==> config.mk <==
export PLATFORM = asap7
export DESIGN_NAME = immencoder
export DESIGN_NICKNAME = d
export VERILOG_FILES = /design/src/rtl/immencoder_pkg.sv /design/src/rtl/immencoder_imm_scatter.sv /design/src/rtl/immencoder.sv
export SDC_FILE = /design/constraint.sdc
export NUM_CORES = 1
export LEC_CHECK = 0
export BUFFER_PORTS_ARGS = -buffer_cell BUFx4_ASAP7_75t_R
export CAP_MARGIN = 20
export CORE_MARGIN = 2.5
export CORE_UTILIZATION = 50
export CORNER = BC
export CTS_CLUSTER_DIAMETER = 8
export DETAILED_ROUTE_END_ITERATION = 8
export PLACE_DENSITY = 0.81
export SLEW_MARGIN = 30
export SYNTH_ARGS = -nofsm -noshare
export SYNTH_HDL_FRONTEND = slang
export SYNTH_SLANG_ARGS = --single-unit
export TNS_END_PERCENT = 10
==> constraint.sdc <==
# times in ps, capacitances in fF
create_clock -name clk_i -period 180 [get_ports clk_i]
set_input_delay 9 -clock clk_i [delete_from_list [all_inputs] [get_ports clk_i]]
set_output_delay 9 -clock clk_i [all_outputs]
set_load 1 [all_outputs]
==> src/rtl/immencoder_pkg.sv <==
// Shared definitions for the immediate encoder: type-select bit indices,
// immediate field positions in the instruction word, and the default value width.
package immencoder_pkg;

  localparam int XLEN_DEF = 64;

  localparam int TYPE_W  = 5;
  localparam int TYPE_I  = 0;
  localparam int TYPE_S  = 1;
  localparam int TYPE_SB = 2;
  localparam int TYPE_U  = 3;
  localparam int TYPE_UJ = 4;

  localparam int I_IMM_LSB = 20;
  localparam int S_HI_LSB  = 25;
  localparam int S_LO_LSB  = 7;
  localparam int SB_LO_LSB = 8;
  localparam int U_IMM_LSB = 12;
  localparam int UJ_HI_LSB = 21;

  typedef logic [TYPE_W-1:0] type_sel_t;

  // True when more than one select bit is set (clearing the lowest set bit leaves something).
  function automatic logic multi_hot(input type_sel_t sel);
    return (sel & (sel - TYPE_W'(1))) != '0;
  endfunction

endpackage

==> src/rtl/immencoder_imm_scatter.sv <==
// Combinational scatter of a sign-extended value into the immediate fields of an
// instruction template, with representability and type-select checks.
module imm_scatter
  import immencoder_pkg::*;
#(
  parameter int XLEN = XLEN_DEF
) (
  input  logic [31:0]     tmpl,
  input  type_sel_t       types,
  input  logic [XLEN-1:0] value,
  output logic [31:0]     instr,
  output logic            range_err,
  output logic            type_err
);

  logic same_11;
  logic same_12;
  logic same_20;
  logic same_31;

  // Upper bits all equal means the value fits the field as a signed quantity.
  assign same_11 = (&value[XLEN-1:11]) | ~(|value[XLEN-1:11]);
  assign same_12 = (&value[XLEN-1:12]) | ~(|value[XLEN-1:12]);
  assign same_20 = (&value[XLEN-1:20]) | ~(|value[XLEN-1:20]);
  assign same_31 = (&value[XLEN-1:31]) | ~(|value[XLEN-1:31]);

  assign type_err = multi_hot(types);

  always_comb begin
    instr     = tmpl;
    range_err = 1'b0;
    if (!type_err) begin
      if (types[TYPE_I]) begin
        instr[I_IMM_LSB +: 12] = value[11:0];
        range_err              = ~same_11;
      end else if (types[TYPE_S]) begin
        instr[S_HI_LSB +: 7] = value[11:5];
        instr[S_LO_LSB +: 5] = value[4:0];
        range_err            = ~same_11;
      end else if (types[TYPE_SB]) begin
        instr[31]             = value[12];
        instr[7]              = value[11];
        instr[S_HI_LSB +: 6]  = value[10:5];
        instr[SB_LO_LSB +: 4] = value[4:1];
        range_err             = ~same_12 | value[0];
      end else if (types[TYPE_U]) begin
        instr[U_IMM_LSB +: 20] = value[31:12];
        range_err              = ~same_31 | (|value[11:0]);
      end else if (types[TYPE_UJ]) begin
        instr[31]              = value[20];
        instr[U_IMM_LSB +: 8]  = value[19:12];
        instr[20]              = value[11];
        instr[UJ_HI_LSB +: 10] = value[10:1];
        range_err              = ~same_20 | value[0];
      end
    end
  end

endmodule

==> src/rtl/immencoder.sv <==
// Two-stage valid/ready immediate encoder: S1 holds the request, S2 holds the
// scattered instruction and error flags. Full backpressure, no skid buffer.
module immencoder
  import immencoder_pkg::*;
#(
  parameter int XLEN = XLEN_DEF
) (
  input  logic            clk_i,
  input  logic            reset_i,
  input  logic            valid_i,
  output logic            ready_o,
  input  logic [31:0]     template_i,
  input  logic            typeI_i,
  input  logic            typeS_i,
  input  logic            typeSB_i,
  input  logic            typeU_i,
  input  logic            typeUJ_i,
  input  logic [XLEN-1:0] value_i,
  output logic            valid_o,
  input  logic            ready_i,
  output logic [31:0]     instruction_o,
  output logic            range_err_o,
  output logic            type_err_o
);

  logic            s1_valid;
  logic            s1_load;
  logic            s2_load;
  logic [31:0]     s1_tmpl;
  type_sel_t       s1_types;
  logic [XLEN-1:0] s1_value;
  type_sel_t       in_types;

  logic [31:0]     scat_instr;
  logic            scat_range_err;
  logic            scat_type_err;

  always_comb begin
    in_types          = '0;
    in_types[TYPE_I]  = typeI_i;
    in_types[TYPE_S]  = typeS_i;
    in_types[TYPE_SB] = typeSB_i;
    in_types[TYPE_U]  = typeU_i;
    in_types[TYPE_UJ] = typeUJ_i;
  end

  assign s2_load = ~valid_o | ready_i;
  assign s1_load = ~s1_valid | s2_load;
  assign ready_o = s1_load;

  // Output registers are reset so they read zero until the first result lands.
  always_ff @(posedge clk_i or posedge reset_i) begin
    if (reset_i) begin
      s1_valid      <= 1'b0;
      valid_o       <= 1'b0;
      instruction_o <= '0;
      range_err_o   <= 1'b0;
      type_err_o    <= 1'b0;
    end else begin
      if (s1_load) s1_valid <= valid_i;
      if (s2_load) begin
        valid_o <= s1_valid;
        if (s1_valid) begin
          instruction_o <= scat_instr;
          range_err_o   <= scat_range_err;
          type_err_o    <= scat_type_err;
        end
      end
    end
  end

  always_ff @(posedge clk_i) begin
    if (s1_load && valid_i) begin
      s1_tmpl  <= template_i;
      s1_types <= in_types;
      s1_value <= value_i;
    end
  end

  imm_scatter #(.XLEN(XLEN)) u_scatter (
    .tmpl      (s1_tmpl),
    .types     (s1_types),
    .value     (s1_value),
    .instr     (scat_instr),
    .range_err (scat_range_err),
    .type_err  (scat_type_err)
  );

endmodule

Yosys cells after proc, flatten, opt, wreduce, memory -nomap -nowiden
Index checks and enable logic that the tools add are counted.
{"block": "word_totals", "out_inout_bits": 36, "in_bits": 105, "reg_bits": 137}
{"block": "op_classes", "muxes": 17, "n_addsub": 1, "reduce_logical": 12, "bitwise": 20}
{"cell": "AND reduction 53 bit", "n": 1}
{"cell": "OR reduction 53 bit", "n": 1}
{"cell": "AND reduction 52 bit", "n": 1}
{"cell": "OR reduction 52 bit", "n": 1}
{"cell": "AND reduction 44 bit", "n": 1}
{"cell": "OR reduction 44 bit", "n": 1}
{"cell": "two-way mux 20 bit", "n": 2}
{"cell": "two-way mux 13 bit", "n": 3}
{"cell": "AND reduction 33 bit", "n": 1}
{"cell": "OR reduction 33 bit", "n": 1}
{"cell": "two-way mux 25 bit", "n": 1}
{"cell": "two-way mux 7 bit", "n": 2}
{"cell": "two-way mux 12 bit", "n": 1}
{"cell": "OR reduction 12 bit", "n": 1}
{"cell": "two-way mux 5 bit", "n": 2}
{"cell": "inverter 1 bit", "n": 10}
{"cell": "OR 1 bit", "n": 9}
{"cell": "two-way mux 1 bit", "n": 6}
{"cell": "bitwise AND 5 bit", "n": 1}
{"cell": "nonzero test 5 bit", "n": 1}
{"cell": "subtractor 5 x 1 -> 5 bit (second input constant)", "n": 1}
{"cell": "AND reduction 2 bit", "n": 1}
{"cell": "logical AND 1 bit", "n": 1}

Longest topological paths before layout
Gate-level depths: netlist of run 1.
{"block": "logic_depth", "ltp_word": 11, "mapped_depth": 8, "mapped_depth_nobuf": 7}

By module
Synthesis of run 1 repeated with hierarchy kept, for this count alone.
{"block": "unflattened", "hier_cells": 755, "hier_area_um2": 94.449}
{"module": "immencoder", "area_each_um2": 77.128, "cells_each": 584, "seq_area_each_um2": 43.098, "n_inst": 1}
{"module": "imm_scatter", "area_each_um2": 17.321, "cells_each": 171, "seq_area_each_um2": 0.000, "n_inst": 1}

Worst setup path after synthesis of run 1
OpenSTA, ideal clock, no wires.
{"block": "synth_path", "path_type": "register to register", "startpoint": "register s1_valid", "endpoint": "register s1_tmpl[0]", "period_less_slack_ps": 195.5, "stages_incl_launch_ff": 8, "path_buffers": 4, "path_slack_ps": -15.5, "arrival_ps": 187.7, "cell_sequence": "DFFASRHQNx1 -> OR3x1 -> BUFx2 -> AND2x2 -> BUFx3 -> BUFx3 -> BUFx2 -> AO21x1"}
{"block": "synth_between", "elab_chain_cells": 3}
{"item": "start: declaration", "line": "immencoder.sv:26", "text": "logic s1_valid;"}
{"item": "start signal: assignment", "line": "immencoder.sv:60", "text": "if (s1_load) s1_valid <= valid_i;"}
{"item": "inverter 1 bit", "line": "immencoder.sv:48", "text": "assign s1_load = ~s1_valid | s2_load;"}
{"item": "OR 1 bit", "line": "immencoder.sv:48"}
{"item": "logical AND 1 bit", "line": "immencoder.sv:73", "text": "if (s1_load && valid_i) begin"}
{"item": "end signal: assignment", "line": "immencoder.sv:74", "text": "s1_tmpl <= template_i;"}
{"item": "end: declaration", "line": "immencoder.sv:29", "text": "logic [31:0] s1_tmpl;"}
Every way passes these cells.
A chain may end at the register's enable or synchronous reset.

Worst setup path in the final report of run 1
{"block": "layout_path", "startpoint": "register s1_value[62]", "endpoint": "register range_err_o"}
{"block": "layout_between", "elab_chain_cells": 11}
{"item": "start: declaration", "line": "immencoder.sv:31", "text": "logic [XLEN-1:0] s1_value;"}
{"item": "start signal: assignment", "line": "immencoder.sv:76", "text": "s1_value <= value_i;"}
{"item": "OR reduction 44 bit", "line": "immencoder_imm_scatter.sv:24", "text": "assign same_20 = (&value[XLEN-1:20]) | ~(|value[XLEN-1:20]);"}
{"item": "inverter 1 bit", "line": "immencoder_imm_scatter.sv:24"}
{"item": "OR 1 bit", "line": "immencoder_imm_scatter.sv:24"}
{"item": "inverter 1 bit", "line": "immencoder_imm_scatter.sv:54", "text": "range_err = ~same_20 | value[0];"}
{"item": "OR 1 bit", "line": "immencoder_imm_scatter.sv:54"}
{"item": "two-way mux 1 bit", "line": "immencoder_imm_scatter.sv:49", "text": "end else if (types[TYPE_UJ]) begin"}
{"item": "two-way mux 1 bit", "line": "immencoder_imm_scatter.sv:46", "text": "end else if (types[TYPE_U]) begin"}
{"item": "two-way mux 1 bit", "line": "immencoder_imm_scatter.sv:40", "text": "end else if (types[TYPE_SB]) begin"}
{"item": "two-way mux 1 bit", "line": "immencoder_imm_scatter.sv:36", "text": "end else if (types[TYPE_S]) begin"}
{"item": "two-way mux 1 bit *", "line": "immencoder_imm_scatter.sv:33", "text": "if (types[TYPE_I]) begin"}
{"item": "two-way mux 1 bit *", "line": "immencoder_imm_scatter.sv:32", "text": "if (!type_err) begin"}
{"item": "end signal: assignment", "line": "immencoder.sv:65", "text": "range_err_o <= scat_range_err;"}
{"item": "end: declaration", "line": "immencoder.sv:22", "text": "output logic range_err_o,"}
Mark *: on every way between the ends. The rest lies on a longest branch, timed or not.

==> results of run 1 <==
==> kinds of logic after synthesis <==
family	Yosys count	synth area share (%)
buffers and inverters	107	7.08
flip-flops	137	50.0
XOR/XNOR	2	0.372
AND/OR/NAND/NOR	189	20.0
other	1	0.0508
AO/OA/AOI/OAI	187	22.3
adder cells (fa/ha/maj)	1	0.152
==> registers in the layout, indices dropped and copies added, names as in the netlist <==
register,cells
s1_value,64
instruction_o,32
s1_tmpl,32
s1_types,5
range_err_o,1
s1_valid,1
type_err_o,1
valid_o,1
==> through the flow <==
stage	util (%)	worst slack [ps]	setup TNS (ps)	total power, W
after floorplan	-	-10.5	-299	0.00218
after global placement	66.3	-12.1	-169	0.00259
after detailed placement	66.3	-16.4	-243	0.00261
after CTS	78.7	-20.2	-161	0.00405
after global routing	86.0	-32.3	-384	0.00427
final	86.0	-27.2	-299	0.00419
==> layout make-up <==
| class | count | area [um2] |
|---|---|---|
| repair buffers | 584 | 48.8 |
| tie cells | 36 | 1.57 |
| clock buffers | 30 | 5.63 |
| flip-flops and latches | 137 | 43.1 |
| inverters | 67 | 2.96 |
| multi-input cells | 379 | 37.6 |
| clock inverters | 2 | 0.190 |
| fillers | 599 | 23.3 |
| well taps | 94 | 2.74 |
==> path summary, 6_finish.rpt <==
check                                                end                          start  cells after the start  slack (ps)
max                              range_err_o$_DFFE_PP0P_         s1_value[62]$_DFFE_PP_                      7         -27
max reg2reg                      range_err_o$_DFFE_PP0P_         s1_value[62]$_DFFE_PP_                      7         -27
min in group clk_i                 s1_value[4]$_DFFE_PP_                     value_i[4]                      5           2
min                         instruction_o[9]$_DFFE_PP0P_                        reset_i                      5         0.2
min reg2reg                instruction_o[25]$_DFFE_PP0P_  instruction_o[25]$_DFFE_PP0P_                      1          39
max in group asynchronous  instruction_o[28]$_DFFE_PP0P_                        reset_i                      5         149
==> layer usage <==
metal,share of wire [%],up-vias,global-route usage (%)
M2,31,4617,17.2
M7,0,-,0
M4,13,117,4.26
M5,4.6,4,2.70
M1,-,3296,-
M3,52,744,18.9
M6,0,0,0
==> what timing repair did <==
action / CTS / global route
endpoints found under the setup margin: 28 / 63
endpoints found under the hold margin: 141 / 121
pin swaps: 2 / 3
cloned: 0 / 1
hold buffers: 197 / 156
setup buffers: 0 / 4
gates resized for setup: 13 / 5
==> Yosys cell counts <==
cell / instances
AND2x2: 4
AND2x4: 1
AND3x1: 32
AND4x1: 10
AND5x1: 7
AO21x1: 120
AO221x1: 7
AO222x2: 5
AO32x1: 2
AOI211x1: 2
AOI21x1: 6
BUFx2: 30
BUFx3: 7
BUFx4f: 2
BUFx5: 1
DFFASRHQNx1: 36
DFFHQNx1: 101
INVx1: 66
INVx2: 1
MAJx2: 1
NAND2x1: 30
NOR2x1: 86
NOR3x1: 1
OA211x2: 18
OA21x2: 12
OA22x2: 1
OA31x2: 1
OAI21x1: 3
OAI22x1: 10
OR2x2: 1
OR3x1: 4
OR4x1: 9
OR5x1: 4
TIEHIx1: 1
XNOR2x2: 1
XOR2x2: 1
==> worst min-delay path, stage by stage <==
cell and delay, ps:
BUFx2 10, BUFx4 17, BUFx2 13, INVx1 5, BUFx3 37
==> where the power goes <==
group	internal [W]	total (W)	leakage (nW)	switching, W
Clock	0.000864	0.00133	5.40	0.000468
Combinational	0.000779	0.00131	58.0	0.000534
Sequential	0.00140	0.00154	20.0	0.000146
Total	0.00304	0.00419	83.3	0.00115
==> results.cfg, run 1 <==
[route]
drt_first_pass_iters = 4
antenna_left = 0
route.m4.wl_um = 369
drt_first_iter_violations = 201
drt-m2-wl_um = 901
viasPerCell = 6.60
m3_length_um = 1520
routed_wl_um = 2920
route.detailed.drc = 0
num_vias = 8778
wire_per_inst_um = 2.20

[timing]
hold_violations = 0
max_freq_mhz = 4830
whs_ps = 0.241
maxSlewViolCount = 0
finalSetupViolations = 28
relSlewSlack_pct = 72.6
period_minus_slack_ps = 207
fin_crit_sh_pct = 115
rsz0062_at_grt = true
timing.final.ws_setup_ps = -27.2
tightest_slew_ps = 87.7
fin_skew_ps = 6.33

[flow_run]
maxCapViolations = 0

[critical_path]
path_delay_family = simple AND/OR/NAND/NOR gates
slowest_delay_ps = 44
end_kind = flip-flop
crit_chain = OR4x1, OR5x1, NOR3x1, AND3x4, AO21x1, AOI211x1, OA31x2
worstPathMaxFanout = 3
path_class = reg -> reg
required_ps = 235
path_buf_inv = 0
critPathLaunchType = flip-flop
cp.arrival_ps = 263
cp_slowest_cell = DFFHQNx1

[final_layout]
layout_commonest_cell = BUFx2
drive_above_1_share_pct = 54.6
syn2layout_area_growth_pct = 65.5
layout_common_cells = BUFx2, BUFx4, AO21x1
fin_nets = 1327
design_area_um2 = 143
antenna_cells = 0
stdcell_count = 1329

[synth]
ys_ff_latch = 137
ys_warn_count = 1
syn_inst = 624
synth_area_um2 = 86.1
synth.avg_cell_area_um2 = 0.138
synth_cell_types = 36
yosysSeqAreaShare_pct = 50.0
synthTopCellsByArea = DFFHQNx1, DFFASRHQNx1, AO21x1
synth_top_area_share_pct = 34.2
synth_top_area_cell = DFFHQNx1

[place]
dpl.hpwl_um = 1720
dpl_cell_area_um2 = 110
place.gp.congestion = 0.573
io_buffers = 140
dp_cells = 939

[cts]
numClockSinks = 137
ctsLongestPathBuffers = 2
clockRootBuffer = BUFx4
clk_pin_slew_worst_paths_ps = 12
htreeDepth = 4
clock_latency_ps = 64
cts_buffers = 17
cts_tree = built

[power_and_ir_drop]
p_leak_nw = 83.3
ir_drop_mv = 10.6
p_per_area_nw_per_um2 = 29400

[global_route]
grt_pass1_vias = 7376
grt_overflow = 0
grt_max_degree = 37
grt_pass1_wl_um = 3710
track_usage_pct = 8.86

[floorplanning]
die_w_um = 18.1
ios = 141
die_area_um2 = 328
core_area_um2 = 166
die_h_um = 18.1
start_util_pct = 51.9
std_cell_rows = 47

[run_status]
failed_checks = setup timing
status = finished with violations

[hold_path]
min_path_type = in -> async
No activity file was read; power rests on OpenSTA's default activity.
==> run 2: changes to the inputs <==
CORE_UTILIZATION = 55   (was 50)
PLACE_DENSITY = 0.83   (was 0.81)
SYNTH_HIERARCHICAL = 1   (was not set)
SYNTH_MINIMUM_KEEP_SIZE = 0   (was not set)
clock period = 250 ps   (was 180 ps; I/O delays follow)
==> run 2 against run 1 <==
  * The flow still finishes with violations (setup timing)
  * Register-to-register slack gained 5 ps
  * Critical path type unchanged
  * Clock-buffer cell count shrank 5
  * Setup slack gained 5.2 ps
  * Final area grew 1.1%
  * Clock skew grew 2.7 ps
  * First-iteration DRC count grew 28%
  * Flip-flop and latch count is the same
  * Combinational power shrank 20%
  * Largest power group unchanged
==> results.cfg, run 2 <==
[final_layout]
layout_commonest_cell = BUFx2
fillers = 569
antenna_cells = 0
fin_nets = 1390
drive_above_1_share_pct = 50.2
utilization_pct = 87.3
syn2layout_area_growth_pct = 52.7
reg_top3 = s1_value (64), instruction_o (32), s1_tmpl (32)
largest_reg_flops = 64
largest_register = s1_value
layout_common_cells = BUFx2, INVx1, BUFx4

[place]
io_buffers = 140
place.gp.congestion = 0.608
post-place-ws_ps = -6.11
dpl.hpwl_um = 1670

[route]
drt_first_iter_violations = 258
drt_first_pass_iters = 4
viasPerCell = 6.57
route.detailed.drc = 0
wire_per_inst_um = 2.17
routed_wl_um = 3020
route.m4.wl_um = 389
antenna_left = 0
drt-m2-wl_um = 934
num_vias = 9148
m3_length_um = 1520

[timing]
fin_crit_sh_pct = 109
max_freq_mhz = 3680
maxSlewViolCount = 0
relSlewSlack_pct = 53.7
tightest_slew_ps = 148
fin_skew_ps = 9.05
rsz0062_at_grt = true
period_minus_slack_ps = 272
finalSetupViolations = 1
whs_ps = 0.120
timing.final.ws_setup_ps = -22.0
hold_violations = 0

[synth]
yosysSeqAreaShare_pct = 45.6
ys_warn_count = 33
synth_top_flop_cell = DFFHQNx1
synthTopCellsByArea = DFFHQNx1, DFFASRHQNx1, AO21x1
synth_top_area_cell = DFFHQNx1
synth.avg_cell_area_um2 = 0.125
syn_inst = 755
synth_commonest_cells = INVx1, AO21x1, NOR2x1
synth_top_area_share_pct = 31.2
synth_area_um2 = 94.4
ys_ff_latch = 137
yosysMostFrequentCell = INVx1
synth_cell_types = 36
async_flop_share_pct = 26.3

[global_route]
track_usage_pct = 9.95
grt_max_degree = 55
grt_pass1_wl_um = 4140
grt_pass1_vias = 8142
grt_overflow = 0

[critical_path]
r2r_slack_ps = -22
r2r_end = range_err_o$_DFFE_PP0P_
cp.arrival_ps = 326
critPathLaunchType = flip-flop
ff2ff_path_depth = 9
end_kind = flip-flop
path_class = reg -> reg
r2r_start = s1_value[47]$_DFFE_PP_
required_ps = 304
worstPathMaxFanout = 3

[cts]
htreeDepth = 4
numClockSinks = 137
clockRootBuffer = BUFx4
clock_latency_ps = 66
cts_buffers = 17
clk_pin_slew_worst_paths_ps = 13
ctsLongestPathBuffers = 2
cts_tree = built

[hold_path]
worstHoldStart = value_i[41]
min_to = s1_value[41]$_DFFE_PP_
worstHoldPathCells = 5
min_path_type = in -> reg

[run_status]
status = finished with violations
failed_checks = setup timing

[floorplanning]
die_area_um2 = 328
ios = 141
die_h_um = 18.1
core_area_um2 = 165
std_cell_rows = 47
die_w_um = 18.1
start_util_pct = 57.2

[power_and_ir_drop]
ir_drop_mv = 7.34
p_leak_nw = 82.9
p_per_area_nw_per_um2 = 21900

[flow_run]
maxCapViolations = 0
-- run 2: cell types whose count changed in the layout (fill, tap and decap cells not counted), sizes merged, moves of 11 or more --
cell / change
OR3: +37
AND3: -32
BUF: -67
OA21: +24
NOR2: +25
NAND2: -23
AND2: +11
OA211: -13
OA22: +17
INV: +89
-- run 2: worst max-delay path: stages, from the launching register on --
cell,delay [ps]
DFFHQNx1,41
INVx1,13
OR4x1,28
OR5x1,31
OR4x1,33
OR5x1,28
OA211x2,26
AO221x2,26
OR3x1,20
OA21x2,13
-- run 2: metrics by stage --
| step | cell area [um2] | setup TNS [ps] | total power (W) | cells |
|---|---|---|---|---|
| floorplan | 96.1 | 0 | 0.00168 | 790 |
| global placement | 115 | -1.99 | 0.00194 | 1045 |
| detailed placement | 115 | -6.11 | 0.00195 | 1045 |
| CTS | 137 | -9.21 | 0.00306 | 1299 |
| global route | 144 | -22.5 | 0.00323 | 1392 |
| finish | 144 | -22.0 | 0.00316 | 1392 |
-- run 2: metal layers --
layer	part of all wire, %	vias to the layer above	GRT usage, %
M1	-	3484	-
M2	31	4692	19.9
M3	50	811	20.2
M4	13	161	3.88
M5	5.8	0	4.59
M6	0	0	0
M7	0	-	0
-- run 2: worst max path at each step --
stage / from / to / slack, ps / cells after the start
final: s1_value[47]$_DFFE_PP_ / range_err_o$_DFFE_PP0P_ / -22 / 9
after global routing: s1_value[47]$_DFFE_PP_ / range_err_o$_DFFE_PP0P_ / -22 / 9
after CTS: s1_value[29]$_DFFE_PP_ / range_err_o$_DFFE_PP0P_ / -9 / 9
after detailed placement: s1_value[47]$_DFFE_PP_ / range_err_o$_DFFE_PP0P_ / -6 / 9
after global placement: s1_value[29]$_DFFE_PP_ / range_err_o$_DFFE_PP0P_ / -2 / 9
after floorplan: s1_value[29]$_DFFE_PP_ / range_err_o$_DFFE_PP0P_ / 0.3 / 9
-- run 2: area by class of cell --
type	instances	area [um2]	share of cell area (%)
Clock inverter	7	0.525	0.364
Sequential cell	137	43.1	29.9
Tap cell	94	2.74	1.90
Clock buffer	25	5.69	3.94
Tie cell	36	1.57	1.09
Inverter	151	6.75	4.68
Multi-Input combinational cell	420	40.5	28.1
Timing Repair Buffer	522	43.3	30.1
-- run 2: power by group --
part           switching [W]  internal [W]
Sequential         0.0000845       0.00101
Combinational       0.000441      0.000605
Clock               0.000363      0.000661
-- run 2: logic make-up (layout without fill, tap and decap cells) --
| logic type | count (synthesis) | in the layout | share of synthesized area, % |
|---|---|---|---|
| buffers and inverters | 197 | 705 | 11.5 |
| and+or+nand+nor | 230 | 230 | 22.5 |
| DFF | 137 | 137 | 45.6 |
| adders and majority gates | 1 | 1 | 0.139 |
| other | 1 | 36 | 0.0463 |
| xor gates and xnor gates | 3 | 3 | 0.509 |
| AOI/OAI and AO/OA | 186 | 186 | 19.7 |
-- run 2: timing repair --
item,CTS,global route
hold buffers,219,88
gates resized for setup,0,1
hold endpoints to repair,126,52
pin swaps,2,2
setup endpoints to repair,1,1
setup buffers,3,5
==> run 3: changes to the inputs <==
SETUP_SLACK_MARGIN = 15.0   (was not set)
==> run 3 against run 2 <==
  * The run still ends with setup timing unresolved
  * First-iteration DRC count decreased by 14%
  * Flip-flop and latch count unchanged
  * Total power decreased by 0.42%
  * Clock-buffer cell count decreased by 1
  * Critical endpoint unchanged
  * Largest power group unchanged
  * Sequential share of layout area decreased by 0.16 points
  * Global-route usage increased by 0.36 points
==> results.cfg, run 3 (synthesis gave the netlist of run 2 again) <==
[timing]
period_minus_slack_ps = 273
setup-tns-final_ps = -23.2
hold_violations = 0
rsz0062_at_grt = true
max_freq_mhz = 3660
tightest_slew_ps = 88.0
timing.final.ws_setup_ps = -23.2
finalSetupViolations = 1
fin_crit_sh_pct = 109
relSlewSlack_pct = 72.5
maxSlewViolCount = 0
fin_skew_ps = 4.98

[global_route]
grt_pass1_vias = 8407
grt_overflow = 0
grt_pass1_wl_um = 4310
grt_max_degree = 39
track_usage_pct = 10.3

[critical_path]
path_class = reg -> reg
end_kind = flip-flop
path_buf_inv = 1
critPathLaunchType = flip-flop
required_ps = 306
slowest_delay_ps = 46
worstPathMaxFanout = 3
cp.arrival_ps = 329
crit_chain = INVx2, OR4x1, OR5x1, OR4x1, OR5x1, OA211x2, AO221x2, OR3x1, OA21x2
cp_slowest_cell = DFFHQNx1
path_delay_family = simple AND/OR/NAND/NOR gates

[route]
antenna_left = 0
routed_wl_um = 3240
drt_first_iter_violations = 223
route.m4.wl_um = 459
drt-m2-wl_um = 958
drt_first_pass_iters = 4
m3_length_um = 1630
route.detailed.drc = 0
viasPerCell = 6.75
wire_per_inst_um = 2.33
num_vias = 9403

[power_and_ir_drop]
total_power_w = 0.00315
ir_drop_mv = 7.71
p_leak_nw = 83.0
p_per_area_nw_per_um2 = 21700

[final_layout]
syn2layout_area_growth_pct = 53.5
reg_top3 = s1_value (64), instruction_o (32), s1_tmpl (32)
fillers = 543
layout_commonest_cell = BUFx2
largest_register = s1_value
layout_common_cells = BUFx2, BUFx4, INVx1
largest_reg_flops = 64
drive_above_1_share_pct = 50.6
antenna_cells = 0
fin_nets = 1391

[floorplanning]
die_w_um = 18.1
start_util_pct = 57.2
std_cell_rows = 47
die_h_um = 18.1
core_area_um2 = 165
die_area_um2 = 328
ios = 141

[hold_path]
min_path_type = in -> reg

[cts]
numClockSinks = 137
clock_latency_ps = 63
clockRootBuffer = BUFx4
ctsLongestPathBuffers = 2
htreeDepth = 4
cts_buffers = 17
cts_tree = built
clk_pin_slew_worst_paths_ps = 14

[run_status]
status = finished with violations
failed_checks = setup timing

[place]
io_buffers = 140
dpl.hpwl_um = 1700
place.gp.congestion = 0.600
post-place-ws_ps = -4.62

[flow_run]
maxCapViolations = 0
## run 3: changes by cell type in the layout (fill, tap and decap cells not counted), sizes merged
cell     before  now
CKINVDC       0    3
INV         158  156
## run 3: worst min-delay path, delay by kind of cell
family | cells | cell delay [ps]
AOI/OAI and AO/OA | 1 | 13
buffers and inverters | 4 | 52
## run 3: worst paths after layout
path / startpoint / to / slack [ps] / cells after the start
max reg2reg: s1_value[28]$_DFFE_PP_ / range_err_o$_DFFE_PP0P_ / -23 / 9
min reg2reg: instruction_o[25]$_DFFE_PP0P_ / instruction_o[25]$_DFFE_PP0P_ / 49 / 2
min: value_i[37] / s1_value[37]$_DFFE_PP_ / 3 / 5
max: s1_value[28]$_DFFE_PP_ / range_err_o$_DFFE_PP0P_ / -23 / 9
max in group asynchronous: reset_i / instruction_o[20]$_DFFE_PP0P_ / 218 / 5
min in group asynchronous: reset_i / instruction_o[3]$_DFFE_PP0P_ / 5 / 5
## run 3: layer usage
layer	track usage [%]	share of wire [%]
M6	0	0
M3	21.5	50
M7	0	0
M4	4.24	14
M2	19.8	30
M5	4.66	5.9
## run 3: report_power, final
| group | internal [W] | switching [W] | leakage, nW | total [W] |
|---|---|---|---|---|
| Sequential | 0.00101 | 0.0000879 | 20.0 | 0.00109 |
| Combinational | 0.000607 | 0.000451 | 57.4 | 0.00106 |
| Clock | 0.000613 | 0.000382 | 5.63 | 0.000995 |
| Total | 0.00223 | 0.000921 | 83.0 | 0.00315 |
## run 3: final cells by class
type | count | area, um2 | share of cell area, %
Clock buffer | 24 | 5.21 | 3.59
Timing Repair Buffer | 523 | 43.7 | 30.1
Tap cell | 94 | 2.74 | 1.89
Sequential cell | 137 | 43.1 | 29.7
Clock inverter | 8 | 1.39 | 0.955
Tie cell | 36 | 1.57 | 1.09
Multi-Input combinational cell | 420 | 40.5 | 27.9
Inverter | 151 | 6.78 | 4.68
## run 3: metrics by stage
stage	instance area, um2	util (%)	std cells	hold WS (ps)
finish	145	87.8	1393	3.29
global route	145	87.8	1393	1.80
CTS	138	83.7	1302	-31.5
detailed placement	116	70.0	1049	32.2
global placement	116	70.0	1049	32.1
floorplan	96.1	-	790	13.8
## run 3: what timing repair did
| action | in CTS | in global routing |
|---|---|---|
| pin swaps | 3 | 2 |
| endpoints found under the hold margin | 138 | 65 |
| resized for setup | 0 | 4 |
| setup buffers | 2 | 2 |
| endpoints found under the setup margin | 1 | 8 |
| hold buffers | 219 | 89 |
